--- config.mk ---
export PLATFORM = asap7
export DESIGN_NAME = alu_seq_core
export DESIGN_NICKNAME = d
export VERILOG_FILES = /design/src/rtl/alu_seq_core.sv
export SDC_FILE = /design/constraint.sdc
export NUM_CORES = 1
export LEC_CHECK = 0
export ABC_AREA = 0
export BUFFER_PORTS_ARGS = -buffer_cell BUFx2_ASAP7_75t_R
export CORE_AREA = 1 1 8.5 10.5
export CORNER = WC
export DETAILED_ROUTE_END_ITERATION = 6
export DIE_AREA = 0 0 9.5 11.5
export PLACE_DENSITY = 0.87
export SETUP_SLACK_MARGIN = 30.0
export SLEW_MARGIN = 40
export SYNTH_ARGS = -nofsm -noshare
export SYNTH_HDL_FRONTEND = slang
export SYNTH_SLANG_ARGS = --single-unit
--- constraint.sdc ---
# times in ps, capacitances in fF
create_clock -name clk -period 1220 [get_ports clk]
set_input_delay 0 -clock clk [delete_from_list [all_inputs] [get_ports clk]]
set_output_delay 0 -clock clk [all_outputs]
set_load 2 [all_outputs]
--- src/rtl/alu_seq_core.sv ---
// rtl/alu_seq_core.sv - sequential ALU with valid/ready handshake; optional shift-add MUL under ALU_MUL_EN
module alu_seq_core #(
    parameter int WIDTH = 7
) (
    input  logic             clk,
    input  logic             rst,
    input  logic             in_valid,
    output logic             in_ready,
    input  logic [2:0]       op,
    input  logic [WIDTH-1:0] a,
    input  logic [WIDTH-1:0] b,
    output logic             out_valid,
    input  logic             out_ready,
    output logic [WIDTH-1:0] result,
    output logic             carry,
    output logic             zero,
    output logic             err
);

    localparam logic [1:0] S_IDLE = 2'd0;
    localparam logic [1:0] S_EXEC = 2'd1;
    localparam logic [1:0] S_MUL  = 2'd2;
    localparam logic [1:0] S_DONE = 2'd3;

    localparam logic [2:0] OP_AND = 3'b000;
    localparam logic [2:0] OP_OR  = 3'b001;
    localparam logic [2:0] OP_XOR = 3'b010;
    localparam logic [2:0] OP_ADD = 3'b011;
    localparam logic [2:0] OP_SUB = 3'b100;
    localparam logic [2:0] OP_SHL = 3'b101;
    localparam logic [2:0] OP_SHR = 3'b110;
    localparam logic [2:0] OP_MUL = 3'b111;

    // shift amounts at or above this value flush the operand to zero
    localparam logic [WIDTH-1:0] W_VAL = WIDTH[WIDTH-1:0];

    logic [1:0]       state;
    logic [2:0]       op_q;
    logic [WIDTH-1:0] a_q;
    logic [WIDTH-1:0] b_q;

    logic [WIDTH-1:0] exec_res;
    logic             exec_carry;
    logic             exec_err;
    logic [WIDTH:0]   sum;
    logic [WIDTH:0]   diff;

    assign in_ready  = (state == S_IDLE);
    assign out_valid = (state == S_DONE);

`ifdef ALU_MUL_EN
    localparam int CNT_W = $clog2(WIDTH);
    localparam logic [CNT_W-1:0] MUL_LAST = CNT_W'(WIDTH - 1);

    logic [2*WIDTH-1:0] acc;
    logic [2*WIDTH-1:0] mcand;
    logic [2*WIDTH-1:0] acc_next;
    logic [WIDTH-1:0]   mplier;
    logic [CNT_W-1:0]   cnt;

    assign acc_next = acc + (mplier[0] ? mcand : '0);

    // shift-add multiplier: one multiplier bit consumed per MUL cycle
    always_ff @(posedge clk or posedge rst) begin
        if (rst) begin
            acc    <= '0;
            mcand  <= '0;
            mplier <= '0;
            cnt    <= '0;
        end else if (state == S_IDLE && in_valid && op == OP_MUL) begin
            acc    <= '0;
            mcand  <= {{WIDTH{1'b0}}, a};
            mplier <= b;
            cnt    <= '0;
        end else if (state == S_MUL) begin
            acc    <= acc_next;
            mcand  <= mcand << 1;
            mplier <= mplier >> 1;
            cnt    <= cnt + 1'b1;
        end
    end
`endif

    assign sum  = {1'b0, a_q} + {1'b0, b_q};
    assign diff = {1'b0, a_q} - {1'b0, b_q};

    // single-cycle datapath for every opcode handled in EXEC
    always_comb begin
        exec_res   = '0;
        exec_carry = 1'b0;
        exec_err   = 1'b0;
        case (op_q)
            OP_AND: exec_res = a_q & b_q;
            OP_OR:  exec_res = a_q | b_q;
            OP_XOR: exec_res = a_q ^ b_q;
            OP_ADD: begin
                exec_res   = sum[WIDTH-1:0];
                exec_carry = sum[WIDTH];
            end
            OP_SUB: begin
                exec_res   = diff[WIDTH-1:0];
                exec_carry = (a_q < b_q);
            end
            OP_SHL: exec_res = (b_q >= W_VAL) ? '0 : (a_q << b_q);
            OP_SHR: exec_res = (b_q >= W_VAL) ? '0 : (a_q >> b_q);
            default: begin
`ifdef ALU_MUL_EN
                exec_err = 1'b0;
`else
                exec_err = 1'b1;
`endif
            end
        endcase
    end

    // control FSM, operand capture and result registers (loaded only on entry to DONE)
    always_ff @(posedge clk or posedge rst) begin
        if (rst) begin
            state  <= S_IDLE;
            op_q   <= '0;
            a_q    <= '0;
            b_q    <= '0;
            result <= '0;
            carry  <= 1'b0;
            zero   <= 1'b0;
            err    <= 1'b0;
        end else begin
            case (state)
                S_IDLE: begin
                    if (in_valid) begin
                        op_q <= op;
                        a_q  <= a;
                        b_q  <= b;
`ifdef ALU_MUL_EN
                        state <= (op == OP_MUL) ? S_MUL : S_EXEC;
`else
                        state <= S_EXEC;
`endif
                    end
                end
                S_EXEC: begin
                    state  <= S_DONE;
                    result <= exec_res;
                    carry  <= exec_carry;
                    zero   <= (exec_res == '0);
                    err    <= exec_err;
                end
                S_MUL: begin
`ifdef ALU_MUL_EN
                    if (cnt == MUL_LAST) begin
                        state  <= S_DONE;
                        result <= acc_next[WIDTH-1:0];
                        carry  <= |acc_next[2*WIDTH-1:WIDTH];
                        zero   <= (acc_next[WIDTH-1:0] == '0);
                        err    <= 1'b0;
                    end
`else
                    state <= S_IDLE;
`endif
                end
                S_DONE: begin
                    if (out_ready) begin
                        state <= S_IDLE;
                    end
                end
                default: state <= S_IDLE;
            endcase
        end
    end

endmodule

==> impl_results.md, run 1 <==
* Status: finished, final reports clean
* Fraction of registers with async set/reset at 1.00
* Fmax at 1330 MHz
* Sink Count at 29
* Ys Warns at 1
* Synth Register Bits at 29
* PwrDens at 4890 mW/mm²
* LEAKAGE at 0.482 µW
* Core area at 68.4 µm²
* Crit. End Element: flip-flop
* Root Buffer: BUFx2
* Postcts setup bufs at 0
* DR iter-0 viols at 153
* Boundary Pins at 33
* Final number of setup-violating endpoints at 0
* Routed WL at approximately 900 µm
* H-tree depth at 2
* Reg2reg start: b_q[0]$_DFFE_PP0P_
* Critical Path RT at 1270 ps
* Startpoint types: flip-flop
* Total Routing Usage GR at 0.101
* Vias per cell at 6.84
* Area leader, netlist: DFFASRHQNx1
* DRT Pass-1 Iters at 3
* Die Y at 11.5 µm
* Fin Setup TNS at 0 ps
* Slew Limit Fails at 0
* Worst flop-to-flop path endpoint: zero$_DFFE_PP0P_
* Rel. slew slack at 0.431
* Final clock skew at 8.06 ps
* RSZ-0062 raised after global routing: no
* Vias in the first global route at 3117
* Final Hold Fails at 0
* Worst path arrival time at 805 ps
* Synth Flop Type: DFFASRHQNx1
* DRC at 0
* Worst-margin pin slew at 182 ps
* Min-Delay Path Class: input pin to flip-flop
* Most frequent cell after synthesis: INVx1
* Final nets at 452
* CTS resizes at 0
* CTS tree: built
* IO Port Bufs at 32
* Tmin final at 754 ps
* Type of the worst setup path: flip-flop to flip-flop
* Worst hold stages at 5
* Global route overflow at 0
* Post-Syn Instances at 327
* Worst-skew pair later-pin latency at around 76 ps
* Commonest cells in the netlist: INVx1, OA21x2, NAND2x1, DFFASRHQNx1, AO21x1
* Syn Area/Cell at 0.124 µm²
* Final Cycle Share at 0.618
* Fraction of layout cells with a size suffix above 1 at 0.473
* CTS clk-pin slew, worst paths at around 47 ps
* Half-perimeter wire length after placement at 628 µm
* GPL Wtd Cong at 0.547
* Max Fanout on Critical Path at 30
* Hold_ws at 3.96 ps
* Flop-to-flop setup slack at 466 ps
* Clk buf depth at 2
* Area growth syn-to-layout at 21.0%
* Vias at around 3400
* Sequential-to-total area share from yosys stat at 0.271
* Largest net degree at the start of global routing at 35
* Mapped cell area at 40.6 µm²
* Post-DRT Antenna Nets at 0
* Cell variety after synth at 42
* Die width at roughly 9.5 µm
* Hold-critical path endpoint: state[1]$_DFFE_PP0P_
* Max Cap Viol at 0
* First-pass GRT wire length at 1.43 mm
* Synth top area cells: DFFASRHQNx1, OA21x2, NAND2x1
* R2R depth at 13
* Num CTS Buffers at 5
* Finished Core Util at 0.718
* Initial Utilization at 0.593
* Row count at 34
* Worst hold start: out_ready
* Drt wl/cell at between 1.5 and 2 µm
* Ant diodes at 0
* Worst VDD drop at approximately 0.0011 V
* Post-synth top area share at 0.271
* DIE AREA at roughly 110 µm²
## layer usage
metal / part of all wire / wire, µm / global-route usage
M2: 0.31 / 283 / 0.207
M3: 0.56 / 506 / 0.229
M4: 0.099 / 89 / 0.0255
M5: 0.024 / 22 / 0.0234
M6: 0 / 0 / 0
M7: 0 / 0 / 0
## area by class of cell
class,instances,area (µm²)
inverters,35,1.57
repair buffers,93,6.90
well taps,68,1.98
flip-flops and latches,29,11.0
multi-input cells,235,25.7
clock inverters,1,0.0729
clock buffers,7,0.612
fillers,340,19.3
tie cells,29,1.27
## worst max path at each step
stage | start | endpoint | slack, ps
after global routing | b_q[0]$_DFFE_PP0P_ | zero$_DFFE_PP0P_ | 443
after CTS | b_q[0]$_DFFE_PP0P_ | zero$_DFFE_PP0P_ | 472
after floorplan | b_q[1]$_DFFE_PP0P_ | zero$_DFFE_PP0P_ | 496
after detailed placement | b_q[0]$_DFFE_PP0P_ | zero$_DFFE_PP0P_ | 476
final | b_q[0]$_DFFE_PP0P_ | zero$_DFFE_PP0P_ | 466
after global placement | b_q[0]$_DFFE_PP0P_ | zero$_DFFE_PP0P_ | 486
## report_power, final
group	switching (µW)	leakage, µW	internal, µW	total (µW)
Clock	7.74	0.0100	6.29	14.0
Combinational	79.9	0.397	86.8	167
Sequential	19.7	0.0752	39.1	58.9
## critical path, stage by stage (launching register included)
cell and delay, ps:
DFFASRHQNx1 87, BUFx2 99, AO211x2 79, AO22x1 54
NOR2x1 30, MAJx2 46, MAJx2 46, FAx1 62
INVx1 26, OA211x2 51, AO21x1 33, AO221x1 54
AOI211x1 23, AO32x1 38
## layout by cell type, fill, tap and decap left out, drive strengths merged, types with 7 or more instances in the layout
cell         n
AO221        7
AO21        23
OA21        33
AND2        15
NOR2         7
OA211       19
BUF        100
AND3        17
MAJ          7
DFFASRHQN   29
NAND2       33
INV         36
OAI21        7
OR3          9
TIEHI       29
AOI21        9
## kinds of logic after synthesis
| family | synth area share |
|---|---|
| AOI/OAI and AO/OA | 0.336 |
| xor gates and xnor gates | 0.0395 |
| adders and majority gates | 0.0377 |
| buffers and inverters | 0.0948 |
| DFF | 0.271 |
| other | 0.00108 |
| and+or+nand+nor | 0.220 |
## registers in the layout, indices dropped and copies added (netlist names)
register and cells:
result 7, err 1, b_q 7, a_q 7, op_q 3, carry 1
state 2, zero 1
## what timing repair did
item / 4_1_cts / 5_1_grt
hold buffers: 41 / 10
hold endpoints to repair: 48 / 23
endpoints found under the setup margin: 0 / 0
## through the flow
stage	instance area, µm²	setup slack [ps]	power, µW	instances
after global routing	49.1	443	249	497
after detailed placement	44.7	476	221	438
after floorplan	41.8	496	204	355
after global placement	44.1	486	215	431
final	49.1	466	240	497
after CTS	48.4	472	237	487
No activity file was read; power rests on OpenSTA's default activity.
==> inputs of run 2 (changes only) <==
--- a/config.mk
+++ b/config.mk
@@ -5,13 +5,13 @@
 export SDC_FILE = /design/constraint.sdc
 export NUM_CORES = 1
 export LEC_CHECK = 0
-export ABC_AREA = 0
+export ABC_AREA = 1
 export BUFFER_PORTS_ARGS = -buffer_cell BUFx2_ASAP7_75t_R
-export CORE_AREA = 1 1 8.5 10.5
+export CORE_AREA = 1 1 9.2 11.4
 export CORNER = WC
 export DETAILED_ROUTE_END_ITERATION = 6
-export DIE_AREA = 0 0 9.5 11.5
-export PLACE_DENSITY = 0.87
+export DIE_AREA = 0 0 10.2 12.4
+export PLACE_DENSITY = 0.84
 export SETUP_SLACK_MARGIN = 30.0
 export SLEW_MARGIN = 40
 export SYNTH_ARGS = -nofsm -noshare
==> constraint.sdc (replaced) <==
# times in ps, capacitances in fF
create_clock -name clk -period 630 [get_ports clk]
set_input_delay 0 -clock clk [delete_from_list [all_inputs] [get_ports clk]]
set_output_delay 0 -clock clk [all_outputs]
set_load 2 [all_outputs]
==> impl_results.md, run 2 <==
* Most frequent cells in the layout: BUFx2, NOR2x1, INVx1 (was BUFx2, OA21x2, INVx1)
* Crit. End Element: flip-flop (unchanged)
* Post-synth top area share at 0.247 (was 0.271)
* Worst hold start: a[2] (was out_ready)
* PwrDens at 9370 mW/mm² (was 4890 mW/mm²)
* Max Fanout on Critical Path at 3 (was 30)
* Fraction of layout cells with a size suffix above 1 at 0.385 (was 0.473)
* Register area at 11.0 µm² (unchanged)
* Vias per cell at 5.99 (was 6.84)
* Root Buffer: BUFx2 (unchanged)
* CP startpoint: b_q[1]$_DFFE_PP0P_ (was b_q[0]$_DFFE_PP0P_)
* DRT Pass-1 Iters at 2 (was 3)
* Global route overflow at 0 (unchanged)
* Vias at 3442 (was 3397)
* Sink Count at 29 (unchanged)
* Row count at 38 (was 34)
* Die width at 10.2 µm (was 9.50 µm)
* Fraction of registers with async set/reset at 1.00 (unchanged)
* Post-Layout Cell Count at 575 (was 497)
* Footprint of the multi-input gates at 28.6 µm² (was 25.7 µm²)
* Final Cycle Share at 0.952 (was 0.618)
* H-tree depth at 2 (unchanged)
* Type of the worst setup path: flip-flop to flip-flop (unchanged)
* Synth Register Bits at 29 (unchanged)
* Vias in the first global route at 3366 (was 3117)
* Synth top area cells: DFFASRHQNx1, NOR2x1, AO21x1 (was DFFASRHQNx1, OA21x2, NAND2x1)
* Syn Area/Cell at 0.121 µm² (was 0.124 µm²)
* Num CTS Buffers at 5 (unchanged)
* Drt wl/cell at 1.57 µm (was 1.81 µm)
* First-pass GRT wire length at 1.48 mm (was 1.43 mm)
* Most common cell on crit path: NAND2x1 (was MAJx2)
* Final number of setup-violating endpoints at 0 (unchanged)
* Core area at 83.7 µm² (was 68.4 µm²)
* Slew Limit Fails at 0 (unchanged)
* CTS clk-pin slew, worst paths at 43 ps (was 47 ps)
* Detail Route M4 WL at 74 µm (was 89 µm)
* Biggest cell delay along the critical path at 99 ps (about the same)
* Post-Syn Instances at 366 (was 327)
* Ys Warns at 1 (unchanged)
* Synth Flop Type: DFFASRHQNx1 (unchanged)
* Commonest cells in the netlist: NOR2x1, INVx1, AO21x1, NAND2x1, DFFASRHQNx1 (was INVx1, OA21x2, NAND2x1, DFFASRHQNx1, AO21x1)
* Regs by FF count: a_q: 7 flops, b_q: 7 flops, result: 7 flops (unchanged)
* Slowest CP cell: DFFASRHQNx1 (was BUFx2)
* Clk buf depth at 2 (unchanged)
* Mapped cell area at 44.4 µm² (was 40.6 µm²)
* Worst-skew pair later-pin latency at 77 ps (was 76 ps)
* Post-DRT Antenna Nets at 0 (unchanged)
* Reg2reg start: b_q[1]$_DFFE_PP0P_ (was b_q[0]$_DFFE_PP0P_)
* Worst-margin pin slew at 166 ps (was 182 ps)
* Rel. slew slack at 0.481 (was 0.431)
* Worst path arrival time at 646 ps (was 805 ps)
* Die Y at 12.4 µm (was 11.5 µm)
* Boundary Pins at 33 (unchanged)
* Half-perimeter wire length after placement at 672 µm (was 628 µm)
* Final nets at 522 (was 452)
* Startpoint types: flip-flop (unchanged)
* Initial Utilization at 0.531 (was 0.593)
* Worst-path cell chain: BUFx3 -> INVx8 -> NOR2x2 -> AOI21x1 -> NOR2x1 -> OAI22x1 -> MAJx2 -> FAx1 -> NAND2x1 -> OAI21x1 -> OR3x1 -> AOI21x1 -> NAND2x1 -> NOR2x1 -> NAND2x1 -> OAI21x1 (was BUFx2 -> AO211x2 -> AO22x1 -> NOR2x1 -> MAJx2 -> MAJx2 -> FAx1 -> INVx1 -> OA211x2 -> AO21x1 -> AO221x1 -> AOI211x1 -> AO32x1)
* Sequential-to-total area share from yosys stat at 0.247 (was 0.271)
* Min-Delay Path Class: input pin to flip-flop (unchanged)
* Final clock skew at 8.01 ps (was 8.06 ps)
* Final Hold Fails at 0 (unchanged)
* Status: finished, final reports clean (unchanged)
* Area growth syn-to-layout at 24.0% (was 21.0%)
* DRC at 0 (unchanged)
* Fin Setup TNS at 0 ps (unchanged)
* RSZ-0062 raised after global routing: yes (was no)
* Most frequent cell after synthesis: NOR2x1 (was INVx1)
* Largest net degree at the start of global routing at 35 (unchanged)
* Worst VDD drop at 0.00421 V (was 0.00111 V)
* IO Port Bufs at 32 (unchanged)
* Total Routing Usage GR at 0.0917 (was 0.101)
* LEAKAGE at 0.552 µW (was 0.482 µW)
* M3 routed WL at 517 µm (was 506 µm)
* Critical Path RT at 677 ps (was 1270 ps)
* Routed WL at 900 µm (was 901 µm)
* Fmax at 1670 MHz (was 1330 MHz)
* Cell variety after synth at 34 (was 42)
* Placed cells at 500 (was 438)
* GPL Wtd Cong at 0.586 (was 0.547)
* Ant diodes at 0 (unchanged)
* DR iter-0 viols at 44 (was 153)
* DIE AREA at 126 µm² (was 109 µm²)
* Wl on M2 at 294 µm (was 283 µm)
* Fillers at 396 (was 340)
* Area leader, netlist: DFFASRHQNx1 (unchanged)
* Tmin final at 599 ps (was 754 ps)
* CTS tree: built (unchanged)
* Max Cap Viol at 0 (unchanged)
* Commonest non-fill, non-tap cell in the layout: BUFx2 (unchanged)
[run 2: through the flow]
step | setup slack (ps) | cell area [µm²] | power [µW] | hold WS (ps) | utilization
2_1_floorplan | 1.79 | 45.9 | 425 | 9.88 | -
3_3_place_gp | 18.7 | 49.2 | 448 | 36.1 | 0.589
6_report | 30.5 | 55.1 | 516 | 1.98 | 0.659
4_1_cts | 33.6 | 54.3 | 506 | 0.115 | 0.649
3_5_place_dp | 8.31 | 49.3 | 452 | 36.5 | 0.589
5_1_grt | 16.9 | 55.1 | 537 | 0.0650 | 0.659
[run 2: what timing repair did]
item                                    4_1_cts  5_1_grt
setup buffers                                 7        5
hold buffers                                 50        5
resized for setup                             2        1
pin swaps                                     7        3
endpoints found under the hold margin        48       12
endpoints found under the setup margin        1        1
[run 2: layer usage]
layer	global-route usage	share of wire	vias up
M1	-	-	1384
M2	0.182	0.33	1827
M3	0.219	0.57	207
M4	0.0218	0.082	24
M5	0.0174	0.016	0
M6	0	0	0
M7	0	0	-
[run 2: cell families (layout without fill, tap and decap cells)]
group,count (synthesis),in the layout,share of synthesized area
simple gates,160,160,0.380
fa+ha+maj,4,4,0.0167
buf+inv,72,177,0.111
xor+xnor,5,5,0.0180
flops,29,29,0.247
compound gates,95,95,0.226
other cells,1,29,0.000984
[run 2: worst max-delay path, delay by kind of cell (launching register included)]
| kind | cells | cell delay [ps] |
|---|---|---|
| buffers and inverters | 2 | 61 |
| and+or+nand+nor | 7 | 178 |
| DFF | 1 | 99 |
| AOI/OAI and AO/OA | 5 | 118 |
| adders and majority gates | 2 | 114 |
[run 2: cell type report]
type                    count  share of cell area
clock buffers               8              0.0153
inverters                  54              0.0492
multi-input cells         264               0.519
flip-flops and latches     29               0.200
well taps                  76              0.0402
tie cells                  29              0.0230
repair buffers            115               0.154
[run 2: power by group]
group	leakage, µW	switching, µW	total (µW)	internal (µW)
clock network	0.0141	14.9	32.8	17.9
logic	0.470	215	382	167
registers	0.0670	29.3	101	71.9
total	0.552	259	516	257
[run 2: worst paths after layout]
path,endpoint,slack (ps),cells after the start
max in group asynchronous,a_q[1]$_DFFE_PP0P_,559,5
min in group asynchronous,state[0]$_DFFE_PP0P_,26,5
min reg2reg,result[1]$_DFFE_PP0P_,83,1
min,a_q[2]$_DFFE_PP0P_,2,4
max,zero$_DFFE_PP0P_,31,16
max reg2reg,zero$_DFFE_PP0P_,31,16
==> inputs of run 3 (changes only) <==
--- a/config.mk
+++ b/config.mk
@@ -5,13 +5,13 @@
 export SDC_FILE = /design/constraint.sdc
 export NUM_CORES = 1
 export LEC_CHECK = 0
-export ABC_AREA = 1
 export BUFFER_PORTS_ARGS = -buffer_cell BUFx2_ASAP7_75t_R
-export CORE_AREA = 1 1 9.2 11.4
+export CORE_AREA = 1 1 9.5 11.7
 export CORNER = WC
+export CTS_CLUSTER_SIZE = 8
 export DETAILED_ROUTE_END_ITERATION = 6
-export DIE_AREA = 0 0 10.2 12.4
-export PLACE_DENSITY = 0.84
+export DIE_AREA = 0 0 10.5 12.7
+export PLACE_DENSITY = 0.75
 export SETUP_SLACK_MARGIN = 30.0
 export SLEW_MARGIN = 40
 export SYNTH_ARGS = -nofsm -noshare
==> impl_results.md, run 3 (synthesized netlist as in run 1, its figures left out) <==
* Max Used Layer: M5 (unchanged)
* IO Port Bufs at 32 (unchanged)
* Worst-margin pin slew at 169 ps (was 166 ps)
* Fillers at 477 (was 396)
* Routed WL at 890 µm (was 900 µm)
* Num CTS Buffers at 5 (unchanged)
* Crit. End Element: flip-flop (unchanged)
* DRT Pass-1 Iters at 4 (was 2)
* Final setup margin at -4.97 ps (was 30.5 ps)
* LEAKAGE at 0.511 µW (was 0.552 µW)
* H-tree depth at 2 (unchanged)
* Die Y at 12.7 µm (was 12.4 µm)
* Final nets at 481 (was 522)
* Critical Path RT at 682 ps (was 677 ps)
* Most frequent cells in the layout: BUFx2, OA21x2, INVx1 (was BUFx2, NOR2x1, INVx1)
* Global route overflow at 0 (unchanged)
* Register area at 11.0 µm² (unchanged)
* Clock network fraction of design power at 0.055 (was 0.064)
* Root Buffer: BUFx2 (unchanged)
* Detail Route M4 WL at 65 µm (was 74 µm)
* Largest net degree at the start of global routing at 35 (unchanged)
* Slew Limit Fails at 0 (unchanged)
* DIE AREA at 133 µm² (was 126 µm²)
* Failing checks: setup timing
* Worst path arrival time at 687 ps (was 646 ps)
* Post-DRT Antenna Nets at 0 (unchanged)
* Vias in the first global route at 3116 (was 3366)
* Switching power share of the total at 0.437 (was 0.501)
* Min-Delay Path Class: input pin to flip-flop (unchanged)
* Sink Count at 29 (unchanged)
* Wl on M2 at 301 µm (was 294 µm)
* Total power at 482 µW (was 516 µW)
* Final Cycle Share at 1.01 (was 0.952)
* R2R depth at 13 (was 16)
* Fmax at 1570 MHz (was 1670 MHz)
* DR iter-0 viols at 117 (was 44)
* Regs by FF count: a_q: 7 flops, b_q: 7 flops, result: 7 flops (unchanged)
* Design area at 51.5 µm² (was 55.1 µm²)
* Hold-critical path endpoint: b_q[3]$_DFFE_PP0P_ (was a_q[2]$_DFFE_PP0P_)
* Ant diodes at 0 (unchanged)
* GPL Wtd Cong at 0.560 (was 0.586)
* RSZ-0062 raised after global routing: yes (unchanged)
* Die width at 10.5 µm (was 10.2 µm)
* Final number of setup-violating endpoints at 1 (was 0)
* Worst hold stages at 4 (unchanged)
* First-pass GRT wire length at 1.41 mm (was 1.48 mm)
* Row count at 39 (was 38)
* Max Fanout on Critical Path at 4 (was 3)
* Area growth syn-to-layout at 26.8% (was 24.0%)
* Final clock skew at 9.94 ps (was 8.01 ps)
* Max Cap Viol at 0 (unchanged)
* Vias per cell at 6.47 (was 5.99)
* CTS clk-pin slew, worst paths at 45 ps (was 43 ps)
* Reg2reg start: a_q[1]$_DFFE_PP0P_ (was b_q[1]$_DFFE_PP0P_)
* Hold_ws at 4.51 ps (was 1.98 ps)
* Footprint of the multi-input gates at 25.7 µm² (was 28.6 µm²)
* Status: finished, violations left (was finished, final reports clean)
* Worst hold start: b[3] (was a[2])
* Tmin final at 635 ps (was 599 ps)
* CTS tree: built (unchanged)
* Clk buf depth at 2 (unchanged)
* Commonest non-fill, non-tap cell in the layout: BUFx2 (unchanged)
* Fraction of layout cells with a size suffix above 1 at 0.508 (was 0.385)
* Total Routing Usage GR at 0.0802 (was 0.0917)
* Vias at 3460 (was 3442)
* P_sw at 211 µW (was 259 µW)
* Half-perimeter wire length after placement at 661 µm (was 672 µm)
* M3 routed WL at 500 µm (was 517 µm)
* Startpoint types: flip-flop (unchanged)
* Worst VDD drop at 0.00256 V (was 0.00421 V)
* Drt wl/cell at 1.66 µm (was 1.57 µm)
* Worst-skew pair later-pin latency at 78 ps (was 77 ps)
* Core area at 88.7 µm² (was 83.7 µm²)
* Flop-to-flop setup slack at -5 ps (was 31 ps)
* Type of the worst setup path: flip-flop to flip-flop (unchanged)
* Initial Utilization at 0.458 (was 0.531)
* Worst flop-to-flop path endpoint: zero$_DFFE_PP0P_ (unchanged)
* Boundary Pins at 33 (unchanged)
* PwrDens at 9360 mW/mm² (was 9370 mW/mm²)
* DRC at 0 (unchanged)
* Rel. slew slack at 0.473 (was 0.481)
* Internal power at 271 µW (was 257 µW)
* Final Hold Fails at 0 (unchanged)
* Register share of total power at 0.207 (was 0.196)
* Dpl cell area at 46.6 µm² (was 49.3 µm²)
* Logic pwr share at 0.739 (was 0.740)
run 3: cell types whose count changed in the layout (fill, tap and decap cells not counted), sizes merged, moves of 7 or more:
cell,previous run,this run
NOR2,64,7
OA21,7,33
OA211,0,19
INV,54,36
OAI21,25,7
AOI21,26,9
AO21,35,23
NAND3,11,1
AO221,0,7
run 3: critical path, cell delays in order, from the launching register on:
cell         delay, ps
DFFASRHQNx1        120
INVx5               20
AO211x2             47
OA211x2             45
NOR2x1              18
MAJx2               40
MAJx2               42
FAx1                54
INVx1               27
OA211x2             51
AO21x1              32
AO221x1             53
AOI211x1            22
AO32x1              38
run 3: final cells by class:
cell class              instances  area share
multi-input cells             235       0.500
flip-flops and latches         29       0.214
repair buffers                122       0.174
well taps                      78      0.0442
inverters                      35      0.0315
tie cells                      29      0.0247
clock buffers                   6      0.0105
clock inverters                 1     0.00170
run 3: worst max path at each step:
stage                             startpoint                to  slack [ps]  depth (start not counted)
after floorplan           a_q[1]$_DFFE_PP0P_  zero$_DFFE_PP0P_         -58                         15
after detailed placement  a_q[1]$_DFFE_PP0P_  zero$_DFFE_PP0P_          -8                         13
after global routing      a_q[1]$_DFFE_PP0P_  zero$_DFFE_PP0P_         -30                         13
after CTS                 a_q[1]$_DFFE_PP0P_  zero$_DFFE_PP0P_          -4                         13
after global placement    a_q[1]$_DFFE_PP0P_  zero$_DFFE_PP0P_           3                         13
final                     a_q[1]$_DFFE_PP0P_  zero$_DFFE_PP0P_          -5                         13
run 3: through the flow:
step	setup TNS [ps]	util	worst slack, ps	instances
2_1_floorplan	-61.3	-	-58.1	355
3_3_place_gp	0	0.525	2.89	470
3_5_place_dp	-8.25	0.525	-8.25	470
4_1_cts	-3.98	0.567	-3.98	520
5_1_grt	-45.1	0.580	-29.5	535
6_report	-4.97	0.580	-4.97	535
run 3: power groups by stage:
stage               sequential, µW  clock, µW  combinational, µW
floorplan                     92.1          0                309
global placement               101          0                341
detailed placement             101          0                344
CTS                           99.6       26.3                351
global route                   101       28.0                371
finish                        99.5       26.3                356
run 3: timing repair:
item                                    CTS  global route
setup buffers                             2             2
pin swaps                                 3             2
resized for setup                         1             1
hold endpoints to repair                 48            18
endpoints found under the setup margin    2             3
hold buffers                             41            14
run 3: per-layer routing:
layer / GRT usage / up-vias
M7: 0 / -
M6: 0 / 0
M5: 0.0210 / 0
M4: 0.0163 / 22
M3: 0.180 / 153
M2: 0.169 / 1910
M1: - / 1375
